File: src/rtl/pipe_hazard_ctrl.sv
// -----------------------------------------------------------------------------
// pipe_hazard_ctrl
//
// Purpose:
//   Hazard and sequencing control for a 5-stage pipeline. It controls the PC
//   write enable and the IF/ID and ID/EX pipeline registers. It handles three
//   cases:
//     - a load-use hazard between the instruction in EX and the one in ID,
//       which causes a one-cycle stall,
//     - a taken branch resolved in EX, which flushes IF/ID and ID/EX,
//     - a fixed-latency multiply that occupies EX, which holds the front of
//       the pipe for MUL_LAT-1 cycles.
//
// Parameters:
//   MUL_LAT  EX-stage multiply latency in cycles, 1..15 (1 = no stall)
//   CNT_W    width of the optional performance counters
//
// Ports:
//   clk          in   clock, all state on posedge
//   res          in   asynchronous active-low reset
//   id_rs/id_rt  in   source registers of the instruction in ID
//   id_uses_rs   in   ID instruction reads id_rs
//   id_uses_rt   in   ID instruction reads id_rt
//   id_is_mul    in   ID instruction is a multi-cycle multiply
//   ex_rd        in   destination register of the instruction in EX
//   ex_memread   in   EX instruction is a load
//   ex_regwrite  in   EX instruction writes ex_rd
//   br_taken     in   branch/jump in EX resolved taken this cycle
//   pc_we        out  PC updates this edge
//   ifid_flag    out  IF/ID holds its contents (0 = load)
//   ifid_flush   out  IF/ID loads a NOP this edge
//   idex_bubble  out  ID/EX loads a NOP this edge
//   ex_hold      out  ID/EX and EX/MEM hold (multiply in progress)
//   busy         out  multiply sequencer is in MUL_BUSY
//
// Optional feature (macro HAZARD_PERF_EN):
//   When the macro is defined, the module has two extra outputs.
//   stall_cnt counts cycles with pc_we=0 while out of reset. flush_cnt counts
//   taken-branch flushes. Both counters saturate at all-ones, and res clears
//   both asynchronously. When the macro is undefined, these ports do not exist.
// -----------------------------------------------------------------------------
module pipe_hazard_ctrl #(
  parameter int MUL_LAT = 4,
  parameter int CNT_W   = 32
) (
  input  logic             clk,
  input  logic             res,
  input  logic [4:0]       id_rs,
  input  logic [4:0]       id_rt,
  input  logic             id_uses_rs,
  input  logic             id_uses_rt,
  input  logic             id_is_mul,
  input  logic [4:0]       ex_rd,
  input  logic             ex_memread,
  input  logic             ex_regwrite,
  input  logic             br_taken,
  output logic             pc_we,
  output logic             ifid_flag,
  output logic             ifid_flush,
  output logic             idex_bubble,
  output logic             ex_hold,
`ifdef HAZARD_PERF_EN
  output logic [CNT_W-1:0] stall_cnt,
  output logic [CNT_W-1:0] flush_cnt,
`endif
  output logic             busy
);

  typedef enum logic {
    RUN      = 1'b0,
    MUL_BUSY = 1'b1
  } state_t;

  // The counter is loaded with MUL_LAT-1. The sequencer leaves MUL_BUSY on
  // the cycle where cnt_q is 1, so the stall lasts exactly MUL_LAT-1 cycles.
  localparam logic [3:0] MUL_INIT = 4'(MUL_LAT - 1);

  state_t     st_q, st_d;
  logic [3:0] cnt_q, cnt_d;
  logic       lu_hz;
  logic       br_flush;

  // A load hazard is raised only when ex_rd is a real register. A load whose
  // destination is register 0 never produces a value that ID can use.
  assign lu_hz = ex_memread & ex_regwrite & (ex_rd != 5'd0) &
                 ((id_uses_rs & (id_rs == ex_rd)) |
                  (id_uses_rt & (id_rt == ex_rd)));

  // A branch can resolve only while EX is advancing normally.
  assign br_flush = res & (st_q == RUN) & br_taken;

  always_ff @(posedge clk or negedge res) begin
    if (!res) begin
      st_q  <= RUN;
      cnt_q <= 4'd0;
    end else begin
      st_q  <= st_d;
      cnt_q <= cnt_d;
    end
  end

  always_comb begin
    st_d        = st_q;
    cnt_d       = cnt_q;
    pc_we       = 1'b1;
    ifid_flag   = 1'b0;
    ifid_flush  = 1'b0;
    idex_bubble = 1'b0;
    ex_hold     = 1'b0;

    case (st_q)
      RUN: begin
        if (br_taken) begin
          // Squash both younger instructions. A multiply sitting in ID is
          // among them, so the sequencer stays in RUN.
          ifid_flush  = 1'b1;
          idex_bubble = 1'b1;
        end else if (lu_hz) begin
          // Hold PC and IF/ID for one cycle and send a bubble into EX. The
          // hazard clears on its own once the load moves on to MEM.
          pc_we       = 1'b0;
          ifid_flag   = 1'b1;
          idex_bubble = 1'b1;
        end else if (id_is_mul) begin
          // The multiply enters EX this edge. From the next cycle on, the
          // front of the pipe waits while the multiplier works.
          if (MUL_LAT > 1) begin
            st_d  = MUL_BUSY;
            cnt_d = MUL_INIT;
          end
        end
      end

      MUL_BUSY: begin
        pc_we     = 1'b0;
        ifid_flag = 1'b1;
        ex_hold   = 1'b1;
        if (cnt_q <= 4'd1) begin
          st_d  = RUN;
          cnt_d = 4'd0;
        end else begin
          cnt_d = cnt_q - 4'd1;
        end
      end

      default: begin
        st_d  = RUN;
        cnt_d = 4'd0;
      end
    endcase

    // While reset is asserted, the pipe is held empty and the PC is frozen.
    if (!res) begin
      pc_we       = 1'b0;
      ifid_flag   = 1'b0;
      ifid_flush  = 1'b1;
      idex_bubble = 1'b1;
      ex_hold     = 1'b0;
    end
  end

  assign busy = (st_q == MUL_BUSY);

`ifdef HAZARD_PERF_EN
  logic [CNT_W-1:0] stall_cnt_q;
  logic [CNT_W-1:0] flush_cnt_q;

  // pc_we is already forced low during reset. That does not matter here,
  // because the asynchronous clear takes priority over any increment.
  always_ff @(posedge clk or negedge res) begin
    if (!res) begin
      stall_cnt_q <= '0;
      flush_cnt_q <= '0;
    end else begin
      if (!pc_we && (stall_cnt_q != '1)) begin
        stall_cnt_q <= stall_cnt_q + 1'b1;
      end
      if (br_flush && (flush_cnt_q != '1)) begin
        flush_cnt_q <= flush_cnt_q + 1'b1;
      end
    end
  end

  assign stall_cnt = stall_cnt_q;
  assign flush_cnt = flush_cnt_q;
`else
  // Without the counters, br_flush has no consumer.
  logic unused_br_flush;
  assign unused_br_flush = br_flush;
`endif

endmodule

File: config.mk
export PLATFORM = asap7
export DESIGN_NAME = pipe_hazard_ctrl
export DESIGN_NICKNAME = d
export VERILOG_FILES = /design/src/rtl/pipe_hazard_ctrl.sv
export SDC_FILE = /design/constraint.sdc
export NUM_CORES = 1
export LEC_CHECK = 0
export BUFFER_PORTS_ARGS = -buffer_cell BUFx2_ASAP7_75t_R
export CAP_MARGIN = 20
export CELL_PAD_IN_SITES_DETAIL_PLACEMENT = 0
export CELL_PAD_IN_SITES_GLOBAL_PLACEMENT = 1
export CORE_MARGIN = 2
export CORE_UTILIZATION = 36
export CORNER = WC
export CTS_CLUSTER_DIAMETER = 20
export DETAILED_ROUTE_END_ITERATION = 10
export GPL_TIMING_DRIVEN = 0
export PLACE_DENSITY = 0.85
export RECOVER_POWER = 50
export SLEW_MARGIN = 20
export SYNTH_ARGS = -nofsm -noshare
export SYNTH_HDL_FRONTEND = slang
export SYNTH_SLANG_ARGS = --single-unit
File: constraint.sdc
# times in ps, capacitances in fF
create_clock -name clk -period 330 [get_ports clk]
set_clock_uncertainty 5 [all_clocks]
set_input_delay 33 -clock clk [delete_from_list [all_inputs] [get_ports clk]]
set_output_delay 33 -clock clk [all_outputs]
set_load 5 [all_outputs]
==> results of run 1 <==
-- final cells by class --
type	count	area, um2	area share, %
Multi-Input combinational cell	50	6.357	46.63
Tie cell	5	0.2187	1.604
Buffer	2	0.2916	2.139
Sequential cell	5	1.895	13.90
Timing Repair Buffer	38	3.178	23.32
Tap cell	34	0.9914	7.273
Clock buffer	4	0.2916	2.139
Inverter	7	0.4082	2.995
-- state kept, by name (all words and copies together) (netlist names) --
signal	cells
busy	1
cnt_q	4
-- logic make-up (layout without fill, tap and decap cells) --
kind of cell / Yosys count / count (layout) / synth area share (%)
other: 1 / 5 / 0.4934
buffers and inverters: 10 / 51 / 8.224
XOR/XNOR: 10 / 10 / 18.59
flip-flops: 5 / 5 / 21.38
AO/OA/AOI/OAI: 17 / 17 / 25.49
AND/OR/NAND/NOR: 23 / 23 / 25.82
-- worst max-delay path, cell delays in order, from the launching register on --
cell         delay (ps)
DFFASRHQNx1          85
BUFx6f               32
BUFx12f              25
INVx8                10
OR3x1                60
AO221x2              75
NAND2x2              19
-- timing repair --
action | in CTS | in global routing
gates resized for setup | 11 | 2
setup buffers | 8 | 0
endpoints found under the setup margin | 7 | 9
pin swaps | 10 | 0
hold buffers | 2 | 0
hold endpoints to repair | 5 | 0
-- path summary, 6_finish.rpt --
path | cells past startpoint | end | startpoint | slack [ps]
max | 6 | busy$_DFF_PN0_ | busy$_DFF_PN0_ | -12
min | 3 | cnt_q[3]$_DFFE_PN0P_ | res | 23
max reg2reg | 6 | busy$_DFF_PN0_ | busy$_DFF_PN0_ | -12
min reg2reg | 2 | cnt_q[1]$_DFFE_PN0P_ | cnt_q[1]$_DFFE_PN0P_ | 127
max in group asynchronous | 3 | cnt_q[0]$_DFFE_PN0P_ | res | 277
min in group clk | 4 | cnt_q[3]$_DFFE_PN0P_ | id_is_mul | 46
-- layout by cell type, fill, tap and decap left out, types with 4 or more instances in the layout --
cell type,count
AND2x2,7
DFFASRHQNx1,5
BUFx6f,4
BUFx3,5
INVx1,6
BUFx2,34
TIEHIx1,5
AO21x1,4
XNOR2x2,7
-- where the power goes --
part / switching, uW / internal [uW]
Sequential: 3.25 / 18.4
Clock: 5.50 / 9.43
Combinational: 41.5 / 48.9
Total: 50.2 / 76.7
-- through the flow --
step | total power (uW) | hold slack, ps | worst slack, ps | setup TNS [ps]
3_5_place_dp | 90.22 | 28.20 | -13.24 | -52.09
4_1_cts | 126.8 | 23.45 | -11.08 | -50.15
3_3_place_gp | 89.76 | 27.84 | -12.38 | -52.61
2_1_floorplan | 76.10 | -0.2478 | 0.2322 | 0
5_1_grt | 132.0 | 24.42 | -22.17 | -135.1
6_report | 127.1 | 22.84 | -12.45 | -57.74
-- layer usage --
metal	global-route usage (%)	wire, um	up-vias
M1	-	-	308
M2	5.906	72	381
M3	5.759	84	42
M4	3.152	40	9
M5	1.570	13	0
M6	0	0	0
M7	0	0	-
-- cell usage after synthesis (all sizes together) --
master,count
AO21,7
AO221,1
AOI21,2
BUF,3
NAND3,1
DFFASRHQN,5
AND4,3
NAND2,4
XNOR2,10
AO31,2
NOR2,2
AO32,1
OR5,1
AND2,8
AOI211,1
OR3,1
OA211,1
INV,7
OA221,1
TIEHI,1
AND3,3
OA21,1
==> impl_metrics.env, run 1 <==
export IMPL_gp_congestion=0.5146
export IMPL_wl_per_cell_um=1.455
export IMPL_first_iter_violations=8
export IMPL_synth_cell_area_um2=8.865
export IMPL_initial_core_util_pct=39.74
export IMPL_wl_um=211
export IMPL_rsz0062_at_grt="true"
export IMPL_io_pins=29
export IMPL_cp_start_kind="flop"
export IMPL_cts_buffers_inserted=3
export IMPL_cp_data_arrival_time_ps=359
export IMPL_utilization_pct=61.11
export IMPL_stdcell_count=145
export IMPL_syn2layout_area_growth_pct=53.78
export IMPL_num_rows=17
export IMPL_finalSetupViolations=7
export IMPL_ys_ff_latch=5
export IMPL_relSlewSlack_pct=79.88
export IMPL_die_w_um=8.962
export IMPL_tritoncts="done"
export IMPL_place_area_um2=12.07
export IMPL_drive_above_1_share_pct=64.86
export IMPL_io_buffers=28
export IMPL_crit_type="flop to flop"
export IMPL_post_route_min_period_ps=342.4
export IMPL_synth_area_leaders="DFFASRHQNx1 21%, XNOR2x2 13%, AND2x2 7.9%"
export IMPL_htreeDepth=1
export IMPL_grt_overflow_total=0
export IMPL_vias=740
export IMPL_power_leakage_uw=0.1565
export IMPL_grt_max_degree=6
export IMPL_path_max_fanout=5
export IMPL_power_density_nw_per_um2=9324
export IMPL_cts_root_buf="BUFx2"
export IMPL_coreArea_um2=22.31
export IMPL_violations="setup timing"
export IMPL_clkTransAtPathRegs_ps=19
export IMPL_maxCapViolations=0
export IMPL_hp_class="primary input to asynchronous set/reset pin"
export IMPL_via_per_inst=5.103
export IMPL_synth_avg_cell_area_um2=0.1343
export IMPL_drc=0
export IMPL_dieHeight_um=8.962
export IMPL_worst_slack_ps=-12.45
export IMPL_maxSlewViolCount=0
export IMPL_peakVddDrop_mv=4.340
export IMPL_max_freq_mhz=2920
export IMPL_ys_warn_count=1
export IMPL_worst_slew_pin_slew_ps=64.38
export IMPL_syn_inst=66
export IMPL_antenna_left=0
export IMPL_die_area_um2=80.32
export IMPL_post_place_cells=132
export IMPL_cts_num_sinks=5
export IMPL_period_share_pct=103.8
export IMPL_nFillCells=134
export IMPL_synth_top_area_share_pct=21.38
export IMPL_grt_util_all_layers_pct=3.292
export IMPL_grt_pass1_vias=752
export IMPL_yosysUniqueCellTypes=28
export IMPL_grt_pass1_wl_um=336
export IMPL_post_dp_hpwl_um=182.5
export IMPL_ys_seq_area_share_pct=21.38
export IMPL_end_kind="flop"
export IMPL_clock_latency_ps=52
export IMPL_hold_viol_final=0
export IMPL_dr_pass1_iters=2
export IMPL_cp_required_ps=347
export IMPL_nets=135
export IMPL_status="complete, but fails checks"
export IMPL_yosys_area_top_type="DFFASRHQNx1"
export IMPL_clockBufferDepth=2
export IMPL_design_area_um2=13.63
export IMPL_n_antenna_cell=0
Note: power is estimated with default switching activity, not from simulation.
==> inputs of run 2 (changes only) <==
Settings changed: CELL_PAD_IN_SITES_DETAIL_PLACEMENT 0 to 1.
==> impl_metrics.env, run 2 (synthesis results as in run 1) <==
export IMPL_status="complete, but fails checks"
export IMPL_violations="setup timing"
export IMPL_grt_overflow_total=0
export IMPL_slowest_stage="DFFASRHQNx1"
export IMPL_p_comb_share_pct=69.2
export IMPL_end_kind="flop"
export IMPL_critPathTopFamily="flip-flops"
export IMPL_path_max_fanout=5
export IMPL_nets=133
export IMPL_htreeDepth=1
export IMPL_maxCapViolations=0
export IMPL_hold_viol_final=0
export IMPL_rsz0062_at_grt="true"
export IMPL_hp_class="primary input to asynchronous set/reset pin"
export IMPL_crit_start="busy$_DFF_PN0_"
export IMPL_cts_num_sinks=5
export IMPL_clockBufferDepth=2
export IMPL_path_buf_inv=3
export IMPL_cp_data_arrival_time_ps=363
export IMPL_num_rows=17
export IMPL_setup_tns_ps=-67.10
export IMPL_power_share_clock_pct=12.9
export IMPL_worst_slew_pin_slew_ps=68.97
export IMPL_clkTransAtPathRegs_ps=21
export IMPL_peakVddDrop_mv=3.183
export IMPL_final_common_cell="BUFx2"
export IMPL_syn2layout_area_growth_pct=52.79
export IMPL_nFillCells=180
export IMPL_post_route_min_period_ps=344.6
export IMPL_p_seq_share_pct=17.9
export IMPL_drive_above_1_share_pct=64.22
export IMPL_regArea_um2=1.895
export IMPL_path_cells="BUFx6f > BUFx6f > INVx6 > OR3x1 > AO221x2 > NAND2x2"
export IMPL_power_leakage_uw=0.1556
export IMPL_stdcell_count=143
export IMPL_power_density_nw_per_um2=8915
export IMPL_antenna_left=0
export IMPL_cts_buffers_inserted=3
export IMPL_grt_max_degree=6
export IMPL_max_freq_mhz=2902
export IMPL_io_buffers=28
export IMPL_grt_pass1_vias=764
export IMPL_crit_type="flop to flop"
export IMPL_pre_cts_ws_ps=-14.27
export IMPL_dieHeight_um=8.962
export IMPL_cp_required_ps=349
export IMPL_io_pins=29
export IMPL_wl_um=250
export IMPL_die_area_um2=80.32
export IMPL_slowest_delay_ps=85
export IMPL_vias=772
export IMPL_coreArea_um2=22.31
export IMPL_die_w_um=8.962
export IMPL_post_dp_hpwl_um=198.5
export IMPL_ff2ff_setup_slack_ps=-15
export IMPL_via_per_inst=5.399
export IMPL_drc=0
export IMPL_crit_top_cell="BUFx6f"
export IMPL_maxSlewViolCount=0
export IMPL_final_cell_mix="28 x BUFx2, 7 x XNOR2x2, 6 x INVx1, 6 x AND2x2, 6 x BUFx3"
export IMPL_power_internal_uw=71.10
export IMPL_multi_input_area_um2=6.415
export IMPL_dr_pass1_iters=2
export IMPL_cts_root_buf="BUFx2"
export IMPL_relSlewSlack_pct=78.45
export IMPL_largest_register_ffs=4
export IMPL_grt_util_all_layers_pct=3.915
export IMPL_n_antenna_cell=0
export IMPL_finalPower_uw=120.7
export IMPL_regMostFlops="cnt_q"
export IMPL_period_share_pct=104.4
export IMPL_initial_core_util_pct=39.74
export IMPL_wl_per_cell_um=1.748
export IMPL_tritoncts="done"
export IMPL_first_iter_violations=9
export IMPL_grt_pass1_wl_um=392
export IMPL_worst_slack_ps=-14.64
export IMPL_rr_startpoint="busy$_DFF_PN0_"
export IMPL_gp_congestion=0.5146
export IMPL_cp_start_kind="flop"
export IMPL_post_place_cells=132
export IMPL_p_switching_uw=49.49
export IMPL_switching_share_pct=40.99
export IMPL_finalSetupViolations=6
export IMPL_clock_latency_ps=54
==> run 2: cell type report <==
type | count | share of cell area (%)
inverter | 7 | 2.799
multi-input combinational | 50 | 47.36
sequential | 5 | 13.99
tie | 5 | 1.615
buffer | 2 | 2.153
clock buffer | 4 | 2.153
tap | 34 | 7.320
timing repair buffer | 36 | 22.60
==> run 2: routing by layer <==
| metal | GRT usage [%] | wire (um) | share of wire [%] | vias up |
|---|---|---|---|---|
| M1 | - | - | - | 303 |
| M2 | 7.214 | 77 | 31 | 413 |
| M3 | 6.965 | 113 | 45 | 47 |
| M4 | 3.152 | 44 | 18 | 9 |
| M5 | 2.093 | 14 | 5.6 | 0 |
| M6 | 0 | 0 | 0 | 0 |
| M7 | 0 | 0 | 0 | - |
==> run 2: timing repair <==
action,CTS,global route
setup endpoints to repair,7,9
pin swaps,10,9
setup buffers,6,0
endpoints found under the hold margin,5,0
gates resized for setup,12,9
hold buffers,2,0
==> run 2: path summary, 6_finish.rpt <==
check                      depth (start not counted)                   end
hold / removal                                     3  cnt_q[3]$_DFFE_PN0P_
max in group asynchronous                          3  cnt_q[0]$_DFFE_PN0P_
setup reg to reg                                   6        busy$_DFF_PN0_
setup / recovery                                   6        busy$_DFF_PN0_
hold reg to reg                                    2  cnt_q[1]$_DFFE_PN0P_
min in group clk                                   4  cnt_q[3]$_DFFE_PN0P_
==> run 2: power groups by stage <==
stage | Clock, uW | Combinational (uW) | Sequential [uW]
floorplan | 0 | 54.7 | 21.4
global placement | 0 | 68.1 | 21.7
detailed placement | 0 | 69.0 | 21.8
CTS | 15.6 | 81.9 | 21.6
global route | 17.0 | 87.1 | 21.8
finish | 15.6 | 83.6 | 21.6
==> run 2: per-stage QoR <==
step / utilization (%) / hold WS (ps) / instance area [um2]
floorplan: - / -0.2478 / 9.040
global placement: 54.12 / 27.84 / 12.07
detailed placement: 54.12 / 28.37 / 12.07
CTS: 59.80 / 22.07 / 13.34
global route: 60.72 / 18.87 / 13.54
finish: 60.72 / 20.36 / 13.54
==> run 2: tightest hold or removal path, cell delays in order <==
cell and delay, ps:
BUFx2 19, BUFx2 28, BUFx2 38
==> inputs of run 3 (changes only) <==
Settings changed: CORE_UTILIZATION 36 to 30, PLACE_DENSITY 0.85 to 0.74.
==> impl_metrics.env, run 3 (synthesis results as in run 1) <==
export IMPL_status="complete, but fails checks"
export IMPL_violations="setup timing"
export IMPL_grt_pass1_wl_um=396
export IMPL_place_area_um2=12.19
export IMPL_worst_slack_ps=-14.10
export IMPL_cp_start_kind="flop"
export IMPL_htreeDepth=1
export IMPL_design_area_um2=14.17
export IMPL_relSlewSlack_pct=79.77
export IMPL_finalPower_uw=131.1
export IMPL_final_cell_mix="27 x BUFx2, 9 x BUFx3, 7 x XNOR2x2"
export IMPL_num_rows=19
export IMPL_die_area_um2=89.02
export IMPL_rsz0062_at_grt="true"
export IMPL_clkTransAtPathRegs_ps=20
export IMPL_hold_viol_final=0
export IMPL_cts_num_sinks=5
export IMPL_wl_m2_um=77
export IMPL_hold_ws_ps=25.68
export IMPL_initial_core_util_pct=32.32
export IMPL_grt_pass1_vias=803
export IMPL_wl_per_cell_um=1.687
export IMPL_dr_pass1_iters=2
export IMPL_via_per_inst=5.007
export IMPL_end_kind="output port"
export IMPL_first_iter_violations=2
export IMPL_power_leakage_uw=0.1664
export IMPL_gp_congestion=0.5198
export IMPL_clock_latency_ps=52
export IMPL_period_share_pct=104.3
export IMPL_grt_util_all_layers_pct=3.554
export IMPL_dr_wl_m3_um=126
export IMPL_peakVddDrop_mv=6.295
export IMPL_antenna_left=0
export IMPL_n_antenna_cell=0
export IMPL_grt_overflow_total=0
export IMPL_post_route_min_period_ps=344.1
export IMPL_wl_m4_um=34
export IMPL_setup_tns_ps=-75.91
export IMPL_maxCapViolations=0
export IMPL_wl_um=253
export IMPL_drive_above_1_share_pct=65.18
export IMPL_final_common_cell="BUFx2"
export IMPL_clockBufferDepth=2
export IMPL_syn2layout_area_growth_pct=59.86
export IMPL_largest_register_ffs=4
export IMPL_io_buffers=28
export IMPL_tritoncts="done"
export IMPL_nets=136
export IMPL_hp_class="primary input to asynchronous set/reset pin"
export IMPL_cp_data_arrival_time_ps=306
export IMPL_power_density_nw_per_um2=9251
export IMPL_finalSetupViolations=7
export IMPL_ff2ff_setup_slack_ps=-13
export IMPL_dieHeight_um=9.435
export IMPL_io_pins=29
export IMPL_utilization_pct=51.67
export IMPL_regMostFlops="cnt_q"
export IMPL_drc=0
export IMPL_max_freq_mhz=2906
export IMPL_path_max_fanout=4
export IMPL_cts_root_buf="BUFx2"
export IMPL_coreArea_um2=27.43
export IMPL_die_w_um=9.435
export IMPL_cts_buffers_inserted=3
export IMPL_grt_max_degree=6
export IMPL_vias=751
export IMPL_maxSlewViolCount=0
export IMPL_cp_required_ps=292
export IMPL_worst_slew_pin_slew_ps=64.73
export IMPL_post_dp_hpwl_um=201.5
export IMPL_crit_type="flop to output port"
## run 3: cell count changes in the layout (fill, tap and decap cells not counted)
cell / previous run / this run
BUFx3: 6 / 9
BUFx12f: 0 / 1
BUFx2: 28 / 27
BUFx4f: 3 / 2
BUFx6f: 5 / 6
INVx6: 1 / 0
INVx8: 0 / 1
## run 3: metal layers
layer	global-route usage, %	share of wire, %
M3	7.202	50
M6	0	0
M2	5.613	30
M5	2.031	5.9
M7	0	0
M4	2.599	13
## run 3: where the power goes
part | switching, uW | total [uW] | internal, uW
registers | 3.41 | 21.8 | 18.3
clock network | 6.00 | 15.5 | 9.45
logic | 42.9 | 93.9 | 50.9
## run 3: area by class of cell
| cell class | count | area, um2 |
|---|---|---|
| Tie cell | 5 | 0.2187 |
| Clock buffer | 4 | 0.2916 |
| Inverter | 7 | 0.4082 |
| Fill cell | 200 | 13.25 |
| Tap cell | 38 | 1.108 |
| Buffer | 2 | 0.2916 |
| Sequential cell | 5 | 1.895 |
| Multi-Input combinational cell | 50 | 6.415 |
| Timing Repair Buffer | 39 | 3.543 |
## run 3: repair_timing
action / 4_1_cts / 5_1_grt
resized for setup: 23 / 7
pin swaps: 15 / 6
endpoints found under the setup margin: 7 / 9
setup buffers: 6 / 3
hold endpoints to repair: 5 / 0
hold buffers: 2 / 0
## run 3: worst paths after layout
check                                startpoint                    to  depth (start not counted)
setup / recovery                 busy$_DFF_PN0_             ifid_flag                          6
hold / removal                              res  cnt_q[0]$_DFFE_PN0P_                          3
setup reg to reg                 busy$_DFF_PN0_        busy$_DFF_PN0_                          6
hold reg to reg            cnt_q[1]$_DFFE_PN0P_  cnt_q[1]$_DFFE_PN0P_                          2
max in group asynchronous                   res  cnt_q[3]$_DFFE_PN0P_                          3
min in group clk                      id_is_mul  cnt_q[3]$_DFFE_PN0P_                          4
## run 3: stage by stage
step	setup slack, ps	std cells
floorplan	0.2322	70
global placement	-14.59	136
detailed placement	-17.11	136
CTS	-15.30	147
global route	-21.91	150
finish	-14.10	150
## run 3: critical path: stages (launching register included)
cell and delay (ps):
DFFASRHQNx1 86, BUFx6f 33, BUFx12f 25, INVx8 9, AND2x4 27, AO21x2 40, BUFx6f 31
